[src/rtl/sixteen_bit_serial_skip_subtractor_if.sv]
// sixteen_bit_serial_skip_subtractor_if: start/operand/result bundle for the serial skip subtractor
//   inp_start, inp_A, inp_B, inp_bin             : request and operands (master -> slave)
//   out_D, out_bout, out_busy, out_done,
//   out_skip_count                               : results and status (slave -> master)
interface sixteen_bit_serial_skip_subtractor_if;
    logic        inp_start;
    logic [15:0] inp_A;
    logic [15:0] inp_B;
    logic        inp_bin;
    logic [15:0] out_D;
    logic        out_bout;
    logic        out_busy;
    logic        out_done;
    logic [2:0]  out_skip_count;
    modport master (
        output inp_start, inp_A, inp_B, inp_bin,
        input  out_D, out_bout, out_busy, out_done, out_skip_count
    );
    modport slave (
        input  inp_start, inp_A, inp_B, inp_bin,
        output out_D, out_bout, out_busy, out_done, out_skip_count
    );
endinterface

[src/rtl/sixteen_bit_serial_skip_subtractor.sv]
// sixteen_bit_serial_skip_subtractor: A - B - bin, one 4-bit carry-skip group per cycle
//   inp_clk    : clock, rising edge
//   inp_rst_n  : asynchronous active-low reset
//   bus        : slave side of the start/operand/result bundle
module sixteen_bit_serial_skip_subtractor (
    input logic                                  inp_clk,
    input logic                                  inp_rst_n,
    sixteen_bit_serial_skip_subtractor_if.slave  bus
);
    typedef enum logic [1:0] {IDLE, CALC, DONE} state_t;
    state_t      state, state_nxt;
    logic [15:0] a_q, b_q;
    logic [11:0] acc_q;
    logic        carry_q;
    logic [1:0]  grp_q;
    logic [2:0]  skip_q;
    logic        accept, last;
    logic [3:0]  a_nib, nb_nib, prop;
    logic [4:0]  sum;
    logic        skip, cout;
    assign accept = bus.inp_start && state != CALC;
    assign last   = state == CALC && grp_q == 2'd3;
    always_comb begin
        state_nxt = state;
        state_nxt = accept ? CALC : state == CALC ? (last ? DONE : CALC) : IDLE;
    end
    always_ff @(posedge inp_clk or negedge inp_rst_n) begin
        if (!inp_rst_n) state <= IDLE;
        else            state <= state_nxt;
    end
    // Operands shift right so the active group always sits in the low nibble.
    assign a_nib  = a_q[3:0];
    assign nb_nib = ~b_q[3:0];
    assign prop   = a_nib ^ nb_nib;
    assign sum    = {1'b0, a_nib} + {1'b0, nb_nib} + {4'b0, carry_q};
    assign skip   = &prop;
    // A fully propagating group passes its carry-in straight through.
    assign cout   = skip ? carry_q : sum[4];
    always_ff @(posedge inp_clk or negedge inp_rst_n) begin
        if (!inp_rst_n) begin
            a_q                <= '0;
            b_q                <= '0;
            acc_q              <= '0;
            carry_q            <= 1'b0;
            grp_q              <= '0;
            skip_q             <= '0;
            bus.out_D          <= '0;
            bus.out_bout       <= 1'b0;
            bus.out_skip_count <= '0;
        end else if (accept) begin
            a_q     <= bus.inp_A;
            b_q     <= bus.inp_B;
            acc_q   <= '0;
            carry_q <= ~bus.inp_bin;
            grp_q   <= '0;
            skip_q  <= '0;
        end else if (state == CALC) begin
            a_q     <= a_q >> 4;
            b_q     <= b_q >> 4;
            acc_q   <= {sum[3:0], acc_q[11:4]};
            carry_q <= cout;
            grp_q   <= grp_q + 2'd1;
            skip_q  <= skip_q + {2'b0, skip};
            if (last) begin
                bus.out_D          <= {sum[3:0], acc_q};
                bus.out_bout       <= ~cout;
                bus.out_skip_count <= skip_q + {2'b0, skip};
            end
        end
    end
    assign bus.out_busy = state == CALC;
    assign bus.out_done = state == DONE;
endmodule

[src/flat_wrapper.sv]
// flat-port wrapper written by rule: the top's interface ports become plain ports
module sixteen_bit_serial_skip_subtractor_flat 
  (inp_clk, inp_rst_n, bus_inp_start, bus_inp_A, bus_inp_B, bus_inp_bin, bus_out_D, bus_out_bout, bus_out_busy, bus_out_done, bus_out_skip_count);
  sixteen_bit_serial_skip_subtractor_if bus_i ();
  input logic inp_clk;
  input logic inp_rst_n;
  input wire logic [$bits(bus_i.inp_start)-1:0] bus_inp_start;
  input wire logic [$bits(bus_i.inp_A)-1:0] bus_inp_A;
  input wire logic [$bits(bus_i.inp_B)-1:0] bus_inp_B;
  input wire logic [$bits(bus_i.inp_bin)-1:0] bus_inp_bin;
  output wire logic [$bits(bus_i.out_D)-1:0] bus_out_D;
  output wire logic [$bits(bus_i.out_bout)-1:0] bus_out_bout;
  output wire logic [$bits(bus_i.out_busy)-1:0] bus_out_busy;
  output wire logic [$bits(bus_i.out_done)-1:0] bus_out_done;
  output wire logic [$bits(bus_i.out_skip_count)-1:0] bus_out_skip_count;
  assign bus_i.inp_start = bus_inp_start;
  assign bus_i.inp_A = bus_inp_A;
  assign bus_i.inp_B = bus_inp_B;
  assign bus_i.inp_bin = bus_inp_bin;
  assign bus_out_D = bus_i.out_D;
  assign bus_out_bout = bus_i.out_bout;
  assign bus_out_busy = bus_i.out_busy;
  assign bus_out_done = bus_i.out_done;
  assign bus_out_skip_count = bus_i.out_skip_count;
  sixteen_bit_serial_skip_subtractor u_core (.inp_clk(inp_clk), .inp_rst_n(inp_rst_n), .bus(bus_i));
endmodule
[config.mk]
export PLATFORM = ihp-sg13g2
export DESIGN_NAME = sixteen_bit_serial_skip_subtractor_flat
export DESIGN_NICKNAME = d
export VERILOG_FILES = /design/src/rtl/sixteen_bit_serial_skip_subtractor_if.sv /design/src/rtl/sixteen_bit_serial_skip_subtractor.sv /design/src/flat_wrapper.sv
export SDC_FILE = /design/constraint.sdc
export NUM_CORES = 1
export LEC_CHECK = 0
export BUFFER_PORTS_ARGS = -buffer_cell sg13g2_buf_4
export CAP_MARGIN = 10
export CORE_MARGIN = 24
export CORE_UTILIZATION = 60
export CTS_BUF_LIST = sg13g2_buf_4 sg13g2_buf_8
export DETAILED_ROUTE_END_ITERATION = 8
export HOLD_SLACK_MARGIN = 0.15
export MAX_ROUTING_LAYER = Metal4
export PLACE_DENSITY = 0.9
export SLEW_MARGIN = 20
export SYNTH_ARGS = -nofsm -noshare
export SYNTH_HDL_FRONTEND = slang
export SYNTH_SLANG_ARGS = --single-unit
[constraint.sdc]
create_clock -name inp_clk -period 2.08 [get_ports inp_clk]
set_input_delay 0 -clock inp_clk [delete_from_list [all_inputs] [get_ports inp_clk]]
set_output_delay 0 -clock inp_clk [all_outputs]
set_load 0.005 [all_outputs]
# == Word-level counts from Yosys, hierarchy flattened ==
# Index checks and enable logic that the tools add are counted.
# totals
register_bits,72
inputBits,36
word_cells,44
# classes
n_addsub,4
n_eq_ne,4
mux,16
bitwise,5
reduce_logical,5
# op_table
cell,n
16-bit two-way mux,4
12-bit two-way mux,2
2-bit two-way mux,5
3-bit two-way mux,2
4-bit by 4-bit adder with 5-bit output,1
5-bit by 1-bit adder with 5-bit output,1
2-bit equality test (second input constant),2
4-bit NOT,1
4-bit AND reduction,1
4-bit bitwise XOR,1
3-bit by 1-bit adder with 3-bit output,1
1-bit two-way mux,3
1-bit NOT,3
3-bit AND reduction,1
2-bit by 1-bit adder with 2-bit output (second input constant),1
2-bit by 1-bit equality test with 1-bit output (second input constant),1
1-bit logical AND,2
2-bit by 1-bit inequality test with 1-bit output (second input constant),1
2-bit nonzero test,1

# == Longest topological paths before layout ==
# Gate-level depths: netlist of the first run.
# logic_depth
ltp_word,6
depth_mapped,7
depth_no_buf,6

# == Worst setup path after synthesis of the first run ==
# OpenSTA, ideal clock, no wires.
# synth_timing
path_kind,register to register
from,register u_core.b_q[2]
to,register u_core.skip_q[2]
setup_time_ns,0.119
arrival_time_ns,0.984
t_required_ns,1.961
setup_slack_ns,0.977
stages_incl_launch_ff,6
path_buffers,0
period_less_slack_ns,1.103
cell_sequence,dfrbpq_1 xor2_1 nor4_2 nand3_1 a21o_1 a21o_1
# synth_via
elab_chain_cells,6
# synth_rtl
item,line,source
start: declaration,sixteen_bit_serial_skip_subtractor.sv:12,"logic [15:0] a_q, b_q;"
start signal: assignment,sixteen_bit_serial_skip_subtractor.sv:52,b_q <= bus.inp_B;
start signal: assignment,sixteen_bit_serial_skip_subtractor.sv:59,b_q <= b_q >> 4;
4-bit NOT,sixteen_bit_serial_skip_subtractor.sv:33,assign nb_nib = ~b_q[3:0];
4-bit bitwise XOR,sixteen_bit_serial_skip_subtractor.sv:34,assign prop = a_nib ^ nb_nib;
4-bit AND reduction,sixteen_bit_serial_skip_subtractor.sv:36,assign skip = &prop;
3-bit by 1-bit adder with 3-bit output,sixteen_bit_serial_skip_subtractor.sv:63,"skip_q <= skip_q + {2'b0, skip};"
3-bit two-way mux,sixteen_bit_serial_skip_subtractor.sv:57,end else if (state == CALC) begin
3-bit two-way mux,sixteen_bit_serial_skip_subtractor.sv:50,end else if (accept) begin
end signal: assignment,sixteen_bit_serial_skip_subtractor.sv:63,
end: declaration,sixteen_bit_serial_skip_subtractor.sv:16,logic [2:0] skip_q;
# No other way between the ends. The select of a mux whose other input is x is not followed.
# A chain may end at the register's enable or synchronous reset.

# == Worst setup path in the final report of the first run ==
# layout_timing
from,register u_core.state[1]
to,register u_core.a_q[13]
# layout_via
elab_chain_cells,3
# layout_rtl
item,line,source
start: declaration,sixteen_bit_serial_skip_subtractor.sv:11,"state_t state, state_nxt;"
start signal: assignment,sixteen_bit_serial_skip_subtractor.sv:29,else state <= state_nxt;
2-bit by 1-bit inequality test with 1-bit output,sixteen_bit_serial_skip_subtractor.sv:21,assign accept = bus.inp_start && state != CALC;
1-bit logical AND,sixteen_bit_serial_skip_subtractor.sv:21,
16-bit two-way mux / 2-bit nonzero test (equally long branches),--,
end signal: assignment,sixteen_bit_serial_skip_subtractor.sv:51,a_q <= bus.inp_A;
end signal: assignment,sixteen_bit_serial_skip_subtractor.sv:58,a_q <= a_q >> 4;
end: declaration,sixteen_bit_serial_skip_subtractor.sv:12,
# Parallel ways exist; a longest one is shown, timed or not.

==> summary.md, run 1 <==
| Metric | Value |
|---|---|
| Run status | `finished with violations` |
| Failing checks | `fanout limit` |
| Initial core utilization | `0.640` |
| WL per Instance | `30.3 um` |
| Syn nets | `377` |
| GRT overflow | `0` |
| CTS tree | `built` |
| Vias | `3265` |
| Metal2 wire length | `7.64 mm` |
| Critical path capture point type | `register` |
| Clk Latency, worst-skew pair | `0.33 ns` |
| Setup Skew | `0.00487 ns` |
| First-pass GRT wire length | `23.5 mm` |
| YS warnings | `1` |
| Post-CTS Setup Repair Bufs | `0` |
| Type of the most critical hold path | `in -> reg` |
| DRT Wirelength | `15.1 mm` |
| Setup violations, final | `0` |
| Critical path type | `reg -> reg` |
| Syn-to-layout area delta | `37.9%` |
| WHS | `0.210 ns` |
| Clock Sink Count | `72` |
| I/O pin count | `58` |
| MaxCap Viol Count | `0` |
| Area after DPL | `0.00701 sq mm` |
| Clk pin slew, worst setup/hold paths | `0.03 ns` |
| RSZ-0062 raised after global routing | `false` |
| Metal4 Wirelength | `1.32 mm` |
| Die Wd | `148 um` |
| Num CTS Buffers | `17` |
| 1st-iter DRT viols | `352` |
| CTS max path bufs | `2` |
| Power Density | `659 mW/mm^2` |
| Share of cells above drive strength 1 | `0.155` |
| Antenna violations before repair | `0` |
| GRT Util Overall | `0.133` |
| PortBufs | `57` |
| Detail Placement HPWL | `8.29 mm` |
| WL Metal3 | `6.11 mm` |
| Mapped cell area | `0.00604 sq mm` |
| Detail Route Antenna Nets | `0` |
| Avg Vias per Cell | `6.57` |
| Leakage | `159 nW` |
| Vias in the first global route | `3200` |
| Post-synthesis sequential area ratio | `0.584` |
| CP Max Fanout | `8` |
| Post-Syn Area per Cell | `17.7 sq um` |
| # H-tree levels | `4` |
| Die height | `148 um` |
| CP arrival | `1.98 ns` |
| Worst slew pin tran | `0.318 ns` |
| Placed cells | `418` |
| Fin area | `0.00832 sq mm` |
| Largest net degree at the start of global routing | `17` |
| Required @ worst endpoint | `2.29 ns` |
| Fmax | `567 MHz` |
| Die area | `0.0220 sq mm` |
| DRC viols | `0` |
| Yosys reg bits | `72` |
| RD Place Congestion | `0.623` |
| # diodes | `0` |
| Final min period | `1.76 ns` |
| Pwr Total | `5.49 mW` |
| TAP cells | `0` |
| Core area | `0.00943 sq mm` |
| CP Launch Type | `register` |
| Non-Filler Instances | `497` |
| Setup TNS | `0 ns` |
| Root Buffer | `buf_4` |
| Pins over their fanout limit | `1` |
| Tcrit/Tclk final | `0.848` |
| Final Net Count | `527` |
| Final Max Tran Viols | `0` |
| Synth unique cells | `23` |
| Drt pass-1 iters | `5` |
| Worst vdd ir | `0.00622 V` |
| Slew HR | `0.873` |
| Core Rows | `25` |
| Cells after synthesis | `341` |
| Final Hold Viols | `0` |
## registers in the layout, summed over array words and instances, names as in the netlist
signal and count:
u_core.a_q 16, u_core.acc_q 12, u_core.b_q 16, u_core.bus.out_D 16
u_core.bus.out_bout 1, u_core.bus.out_skip_count 3, u_core.carry_q 1, u_core.grp_q 2
u_core.skip_q 3, u_core.state 2
## path summary, 6_finish.rpt
path	from	endpoint	slack, ns	depth (start not counted)
max	u_core.state[1]	u_core.a_q[13]	0.32	8
min	bus_inp_start	u_core.a_q[11]	0.21	5
max reg2reg	u_core.state[1]	u_core.a_q[13]	0.32	8
min reg2reg	u_core.a_q[5]	u_core.a_q[1]	0.28	2
max in group asynchronous	inp_rst_n	u_core.bus.out_D[2]	1.17	5
min in group asynchronous	inp_rst_n	u_core.a_q[7]	0.26	2
## routing by layer
metal,vias to the layer above,share of wire,track usage
Metal2,1539,0.51,0.261
Metal4,0,0.088,0.00651
Metal1,1516,-,-
Metal3,210,0.41,0.133
Metal5,-,0,-
## cell usage in the layout, fill, tap and decap left out, types with 2 or more instances in the layout
cell type	count
a21o_1	6
a21oi_1	43
buf_1	41
buf_4	58
buf_8	16
dfrbpq_1	72
dlygate4sd3_1	54
inv_1	11
mux2_1	12
nand2_1	46
nand2b_1	19
nand3_1	4
nand3b_1	4
nand4_1	3
nor2_1	17
nor2b_1	30
o21ai_1	43
xnor2_1	2
xor2_1	9
## critical path, stage by stage, from the launching register on
cell	delay (ns)
dfrbpq_1	0.17
nand2b_1	0.20
inv_2	0.06
buf_1	0.18
buf_1	0.19
buf_1	0.18
buf_1	0.21
a21oi_1	0.07
dlygate4sd3_1	0.38
## power by group
part,internal [mW],switching [mW],total [mW]
registers,2.64,0.263,2.90
clock network,0.590,0.381,0.971
logic,0.794,0.820,1.61
total,4.03,1.46,5.49
## metrics by stage
stage	util	setup WS, ns
final	0.882	0.316
after global routing	0.882	0.191
after CTS	0.882	0.361
after detailed placement	0.743	0.558
after global placement	0.743	0.689
after floorplan	-	0.977
## final cells by class
type | count | area (sq um)
clock buffer | 17 | 392
clock inverter | 8 | 43.5
fill | 249 | 1110
inverter | 4 | 23.6
multi-input combinational | 243 | 2320
sequential | 72 | 3530
timing repair buffer | 153 | 2020
## cells by family after synthesis
kind of cell,share of synthesized area
muxes,0.0361
AOI/OAI and AO/OA,0.142
xor gates and xnor gates,0.0265
DFF,0.584
and+or+nand+nor,0.180
buffers and inverters,0.0310
## synthesized netlist by cell type
| cell type | count | area [sq um] |
|---|---|---|
| xor2_1 | 9 | 131 |
| nor2b_1 | 30 | 272 |
| xnor2_1 | 2 | 29.0 |
| or4_1 | 1 | 14.5 |
| o21ai_1 | 43 | 390 |
| and3_1 | 1 | 12.7 |
| dfrbpq_1 | 72 | 3530 |
| nor2_1 | 17 | 123 |
| nand2b_1 | 19 | 172 |
| nand4_1 | 3 | 32.7 |
| inv_1 | 3 | 16.3 |
| mux2_1 | 12 | 218 |
| buf_1 | 20 | 145 |
| nor4_2 | 1 | 21.8 |
| nor3_1 | 1 | 9.07 |
| nand2_1 | 46 | 334 |
| a21oi_1 | 43 | 390 |
| a21o_1 | 6 | 76.2 |
| inv_2 | 1 | 7.26 |
| nand3_1 | 4 | 36.3 |
| and2_1 | 1 | 9.07 |
| buf_2 | 2 | 18.1 |
| nand3b_1 | 4 | 50.8 |
## repair_timing
action,CTS,global route
endpoints found under the hold margin,64,0
gates resized for setup,0,0
hold buffers,54,0
Power figures use the tool's default switching activity.
==> run 2, diff against run 1 <==
Settings changed: CORE_UTILIZATION 60 to 57, PLACE_DENSITY 0.9 to 0.86.
Clock period 2.08 ns to 1.65 ns, I/O delays scaled along.
==> run 2 against run 1 <==
  * The flow still finishes with violations (fanout limit)
  * Combinational power up 22%
  * Setup slack worse by 0.17 ns
  * Register-to-register slack better by 0.02 ns
  * Critical path depth down 2
  * Non-clock buffer count down 2
  * Utilization down 6.2 points
  * Flip-flop and latch count unchanged
  * Final cell count down 0.40%
  * Routed wire length down 9.8%
  * First-iteration DRC count down 30%
  * Power up 24%
  * Critical path type is now reg -> out
  * Critical endpoint is now bus_out_busy
==> summary.md, run 2 (synthesized netlist as in run 1, its figures left out) <==
| Metric | Value |
|---|---|
| Worst slew pin tran | `0.301 ns` |
| Critical path type | `reg -> out` |
| Share of cells above drive strength 1 | `0.156` |
| I/O pin count | `58` |
| Largest net degree at the start of global routing | `17` |
| CP arrival | `1.50 ns` |
| RSZ-0062 raised after global routing | `false` |
| Post-route setup slack | `0.147 ns` |
| Final Max Tran Viols | `0` |
| Final min period | `1.50 ns` |
| Run status | `finished with violations` |
| Tcrit/Tclk final | `0.911` |
| First-pass GRT wire length | `22.0 mm` |
| Detail Route Antenna Nets | `0` |
| Die Wd | `151 um` |
| Pre-CTS setup slack | `0.396 ns` |
| Metal4 Wirelength | `585 um` |
| Area after DPL | `0.00701 sq mm` |
| Slowest stage cell, crit path | `buf_1` |
| Fin area | `0.00828 sq mm` |
| Core Rows | `26` |
| Util after Layout | `0.820` |
| Required @ worst endpoint | `1.65 ns` |
| DRT Wirelength | `13.6 mm` |
| CTS tree | `built` |
| Pwr Total | `6.80 mW` |
| Syn-to-layout area delta | `37.2%` |
| CP peak stage delay | `0.21 ns` |
| Vias | `3049` |
| CP Max Fanout | `8` |
| 1st-iter DRT viols | `247` |
| Root Buffer | `buf_4` |
| CTS max path bufs | `2` |
| Core area | `0.0101 sq mm` |
| Pins over their fanout limit | `1` |
| Most common cell on crit path | `buf_1` |
| Post-CTS Setup Repair Bufs | `0` |
| Leakage | `193 nW` |
| Power Density | `821 mW/mm^2` |
| Clk pin slew, worst setup/hold paths | `0.03 ns` |
| DRC viols | `0` |
| CP Cell Sequence | `nand2b_1 > inv_2 > buf_1 > buf_1 > buf_1 > buf_4` |
| GRT overflow | `0` |
| Drt pass-1 iters | `4` |
| TAP cells | `0` |
| Die height | `151 um` |
| Final Hold Viols | `0` |
| RD Place Congestion | `0.637` |
| Clk Latency, worst-skew pair | `0.33 ns` |
| Commonest cells after routing, fill and taps aside | `dfrbpq_1, buf_4, dlygate4sd3_1, nand2_1` |
| Failing checks | `fanout limit` |
| # H-tree levels | `4` |
| WL per Instance | `27.4 um` |
| Setup violations, final | `0` |
| Worst vdd ir | `0.00651 V` |
| Type of the most critical hold path | `in -> reg` |
| CP Launch Type | `register` |
| GRT Util Overall | `0.122` |
| Avg Vias per Cell | `6.16` |
| Num CTS Buffers | `17` |
| Top layer in use | `Metal4` |
| Most common cell after layout, fill and taps aside | `dfrbpq_1` |
| Slew HR | `0.880` |
| Setup TNS | `0 ns` |
| Metal2 wire length | `7.61 mm` |
| WL Metal3 | `5.39 mm` |
| Setup Skew | `0.00360 ns` |
| Final Net Count | `525` |
| Detail Placement HPWL | `8.59 mm` |
| R2r setup slk | `0.34 ns` |
| Antenna violations before repair | `0` |
| Clock Sink Count | `72` |
| PortBufs | `57` |
| # diodes | `0` |
| Largest registers | `u_core.a_q: 16 flops, u_core.b_q: 16 flops, u_core.bus.out_D: 16 flops` |
| MaxCap Viol Count | `0` |
| Vias in the first global route | `3172` |
| Fmax | `666 MHz` |
| Critical path capture point type | `output port` |
| Die area | `0.0228 sq mm` |
| Initial core utilization | `0.598` |
-- run 2: changes by cell type in the layout (fill, tap and decap cells not counted) --
cell,change
dlygate4sd3_1,-3
buf_1,+1
-- run 2: critical path: cells and delay by family, from the launching register on --
| kind | cells | cell delay [ns] |
|---|---|---|
| simple gates | 1 | 0.19 |
| flops | 1 | 0.18 |
| buf+inv | 5 | 0.79 |
-- run 2: layout make-up --
class	count	area, sq um
clock buffer	17	392
clock inverter	8	43.5
sequential	72	3530
multi-input combinational	243	2320
timing repair buffer	151	1970
inverter	4	23.6
fill	346	1810
-- run 2: where the power goes --
part	internal, mW	total, mW	switching, mW
sequential	3.33	3.63	0.301
clock	0.745	1.21	0.469
combinational	0.988	1.96	0.970
-- run 2: through the flow --
step	hold slack, ns	instances
2_1_floorplan	0.0970	341
3_3_place_gp	0.175	419
3_5_place_dp	0.182	419
4_1_cts	0.212	495
5_1_grt	0.216	495
6_report	0.228	495
-- run 2: metal layers --
| metal | global-route usage | up-vias |
|---|---|---|
| Metal1 | - | 1507 |
| Metal2 | 0.247 | 1441 |
| Metal3 | 0.118 | 101 |
| Metal4 | 0.00328 | 0 |
| Metal5 | - | - |
-- run 2: repair_timing --
action,4_1_cts,5_1_grt
gates resized for setup,0,0
hold buffers,51,0
hold endpoints to repair,66,0
-- run 2: path summary, 6_finish.rpt --
check	startpoint	end	depth (start not counted)
setup / recovery	u_core.state[1]	bus_out_busy	6
hold / removal	bus_inp_B[14]	u_core.b_q[14]	4
setup reg to reg	u_core.state[1]	u_core.a_q[9]	7
hold reg to reg	u_core.a_q[7]	u_core.a_q[3]	2
max in group asynchronous	inp_rst_n	u_core.bus.out_D[6]	4
min in group asynchronous	inp_rst_n	u_core.a_q[13]	2
==> run 3, diff against run 2 <==
Clock period 1.65 ns to 1.6 ns, I/O delays scaled along.
==> run 3 against run 2 <==
  * The flow still finishes with violations (fanout limit)
  * Global-route usage decreased by 0.61 points
  * Power increased by 3.3%
  * Non-clock buffer count increased by 6
  * Register-to-register slack got worse by 0.23 ns
  * Clock power increased by 5%
  * Sequential share of layout area decreased by 0.45 points
  * Setup slack got worse by 0.041 ns
  * Via count increased by 0.92%
  * Hold slack got worse by 0.0035 ns
  * Die area unchanged
  * Critical path type is now reg -> reg
  * Critical endpoint is now u_core.b_q[12]
  * Largest cell class unchanged
  * Highest routed layer unchanged
==> summary.md, run 3 (synthesized netlist as in run 1, its figures left out) <==
| Metric | Value |
|---|---|
| TAP cells | `0` |
| Type of the most critical hold path | `in -> reg` |
| Vias | `3077` |
| CTS max path bufs | `2` |
| Worst vdd ir | `0.0108 V` |
| Clk Latency, worst-skew pair | `0.34 ns` |
| Leakage | `191 nW` |
| Drt pass-1 iters | `5` |
| # H-tree levels | `4` |
| Power Density | `839 mW/mm^2` |
| Pre-CTS setup slack | `0.334 ns` |
| Required @ worst endpoint | `1.82 ns` |
| Final Hold Viols | `0` |
| Setup violations, final | `0` |
| Fillers | `334` |
| Non-Filler Instances | `501` |
| Setup Skew | `0.00604 ns` |
| Post-route setup slack | `0.107 ns` |
| Fmax | `670 MHz` |
| Critical path capture point type | `register` |
| Final Max Tran Viols | `0` |
| Avg Vias per Cell | `6.14` |
| GRT overflow | `0` |
| RSZ-0062 raised after global routing | `false` |
| Share of cells above drive strength 1 | `0.160` |
| Post-CTS Setup Repair Bufs | `0` |
| CP Launch Type | `register` |
| Die height | `151 um` |
| DRT Wirelength | `13.1 mm` |
| First-pass GRT wire length | `20.9 mm` |
| CP Max Fanout | `8` |
| Setup TNS | `0 ns` |
| Most common cell after layout, fill and taps aside | `dfrbpq_1` |
| Run status | `finished with violations` |
| GRT Util Overall | `0.116` |
| Die Wd | `151 um` |
| PortBufs | `57` |
| Sequential cell area | `0.00353 sq mm` |
| Final Net Count | `531` |
| CP arrival | `1.71 ns` |
| Initial core utilization | `0.598` |
| Slew HR | `0.875` |
| Detail Placement HPWL | `8.12 mm` |
| I/O pin count | `58` |
| WL per Instance | `26.2 um` |
| Core Rows | `26` |
| Detail Route Antenna Nets | `0` |
| Placed cells | `421` |
| Syn-to-layout area delta | `38.7%` |
| Tcrit/Tclk final | `0.933` |
| RD Place Congestion | `0.640` |
| Root Buffer | `buf_4` |
| Commonest cells after routing, fill and taps aside | `dfrbpq_1, buf_4, dlygate4sd3_1, nand2_1` |
| Die area | `0.0228 sq mm` |
| Core area | `0.0101 sq mm` |
| Area after DPL | `0.00703 sq mm` |
| Critical path type | `reg -> reg` |
| 1st-iter DRT viols | `240` |
| Multi-input gate area | `0.00233 sq mm` |
| Pins over their fanout limit | `1` |
| Final min period | `1.49 ns` |
| Clock Sink Count | `72` |
| Num CTS Buffers | `17` |
| Antenna violations before repair | `0` |
| # diodes | `0` |
| Clk pin slew, worst setup/hold paths | `0.04 ns` |
| Fin area | `0.00837 sq mm` |
| DRC viols | `0` |
| Failing checks | `fanout limit` |
| Largest registers | `u_core.a_q: 16 flops, u_core.b_q: 16 flops, u_core.bus.out_D: 16 flops` |
| MaxCap Viol Count | `0` |
| Worst slew pin tran | `0.313 ns` |
| Vias in the first global route | `3118` |
| CTS tree | `built` |
| Largest net degree at the start of global routing | `17` |
## run 3: cell types whose count changed in the layout (fill, tap and decap cells not counted), sizes merged
cell         previous run  this run
dlygate4sd3            51        55
buf                   117       119
## run 3: what timing repair did
action                                  CTS  global route
endpoints found under the hold margin    51             0
hold buffers                             55             0
resized for setup                         0             2
endpoints found under the setup margin    0             1
## run 3: area by class of cell
cell class                 count  share of cell area
timing repair buffer         157               0.246
clock inverter                 8             0.00520
clock buffer                  17              0.0468
sequential                    72               0.421
multi-input combinational    243               0.278
inverter                       4             0.00282
## run 3: final timing paths
check / slack, ns / start / endpoint / depth (start not counted)
setup reg to reg: 0.11 / u_core.state[1] / u_core.b_q[12] / 7
hold / removal: 0.22 / bus_inp_B[15] / u_core.b_q[15] / 4
min in group asynchronous: 0.24 / inp_rst_n / u_core.a_q[14] / 2
setup / recovery: 0.11 / u_core.state[1] / u_core.b_q[12] / 7
hold reg to reg: 0.29 / u_core.b_q[11] / u_core.b_q[7] / 2
max in group asynchronous: 0.84 / inp_rst_n / u_core.bus.out_D[1] / 4
## run 3: where the power goes
part / internal, mW / switching, mW / total, mW
Clock: 0.768 / 0.499 / 1.27
Combinational: 1.04 / 0.967 / 2.01
Sequential: 3.43 / 0.315 / 3.75
## run 3: metal layers
metal	wire length (um)	GRT usage
Metal3	5590	0.122
Metal5	0	-
Metal4	722	0.00451
Metal2	6840	0.219
## run 3: critical path, cell delays in order (launching register included)
cell and delay (ns):
dfrbpq_1 0.17, nand2b_2 0.15, inv_2 0.09, buf_1 0.16
buf_1 0.18, buf_2 0.17, a21oi_1 0.05, dlygate4sd3_1 0.40
## run 3: through the flow
| step | total power, mW | utilization | hold WS, ns |
|---|---|---|---|
| after detailed placement | 5.56 | 0.696 | 0.179 |
| final | 7.02 | 0.829 | 0.225 |
| after CTS | 6.96 | 0.829 | 0.206 |
| after global placement | 5.48 | 0.696 | 0.177 |
| after global routing | 7.39 | 0.829 | 0.217 |
| after floorplan | 4.82 | - | 0.0970 |
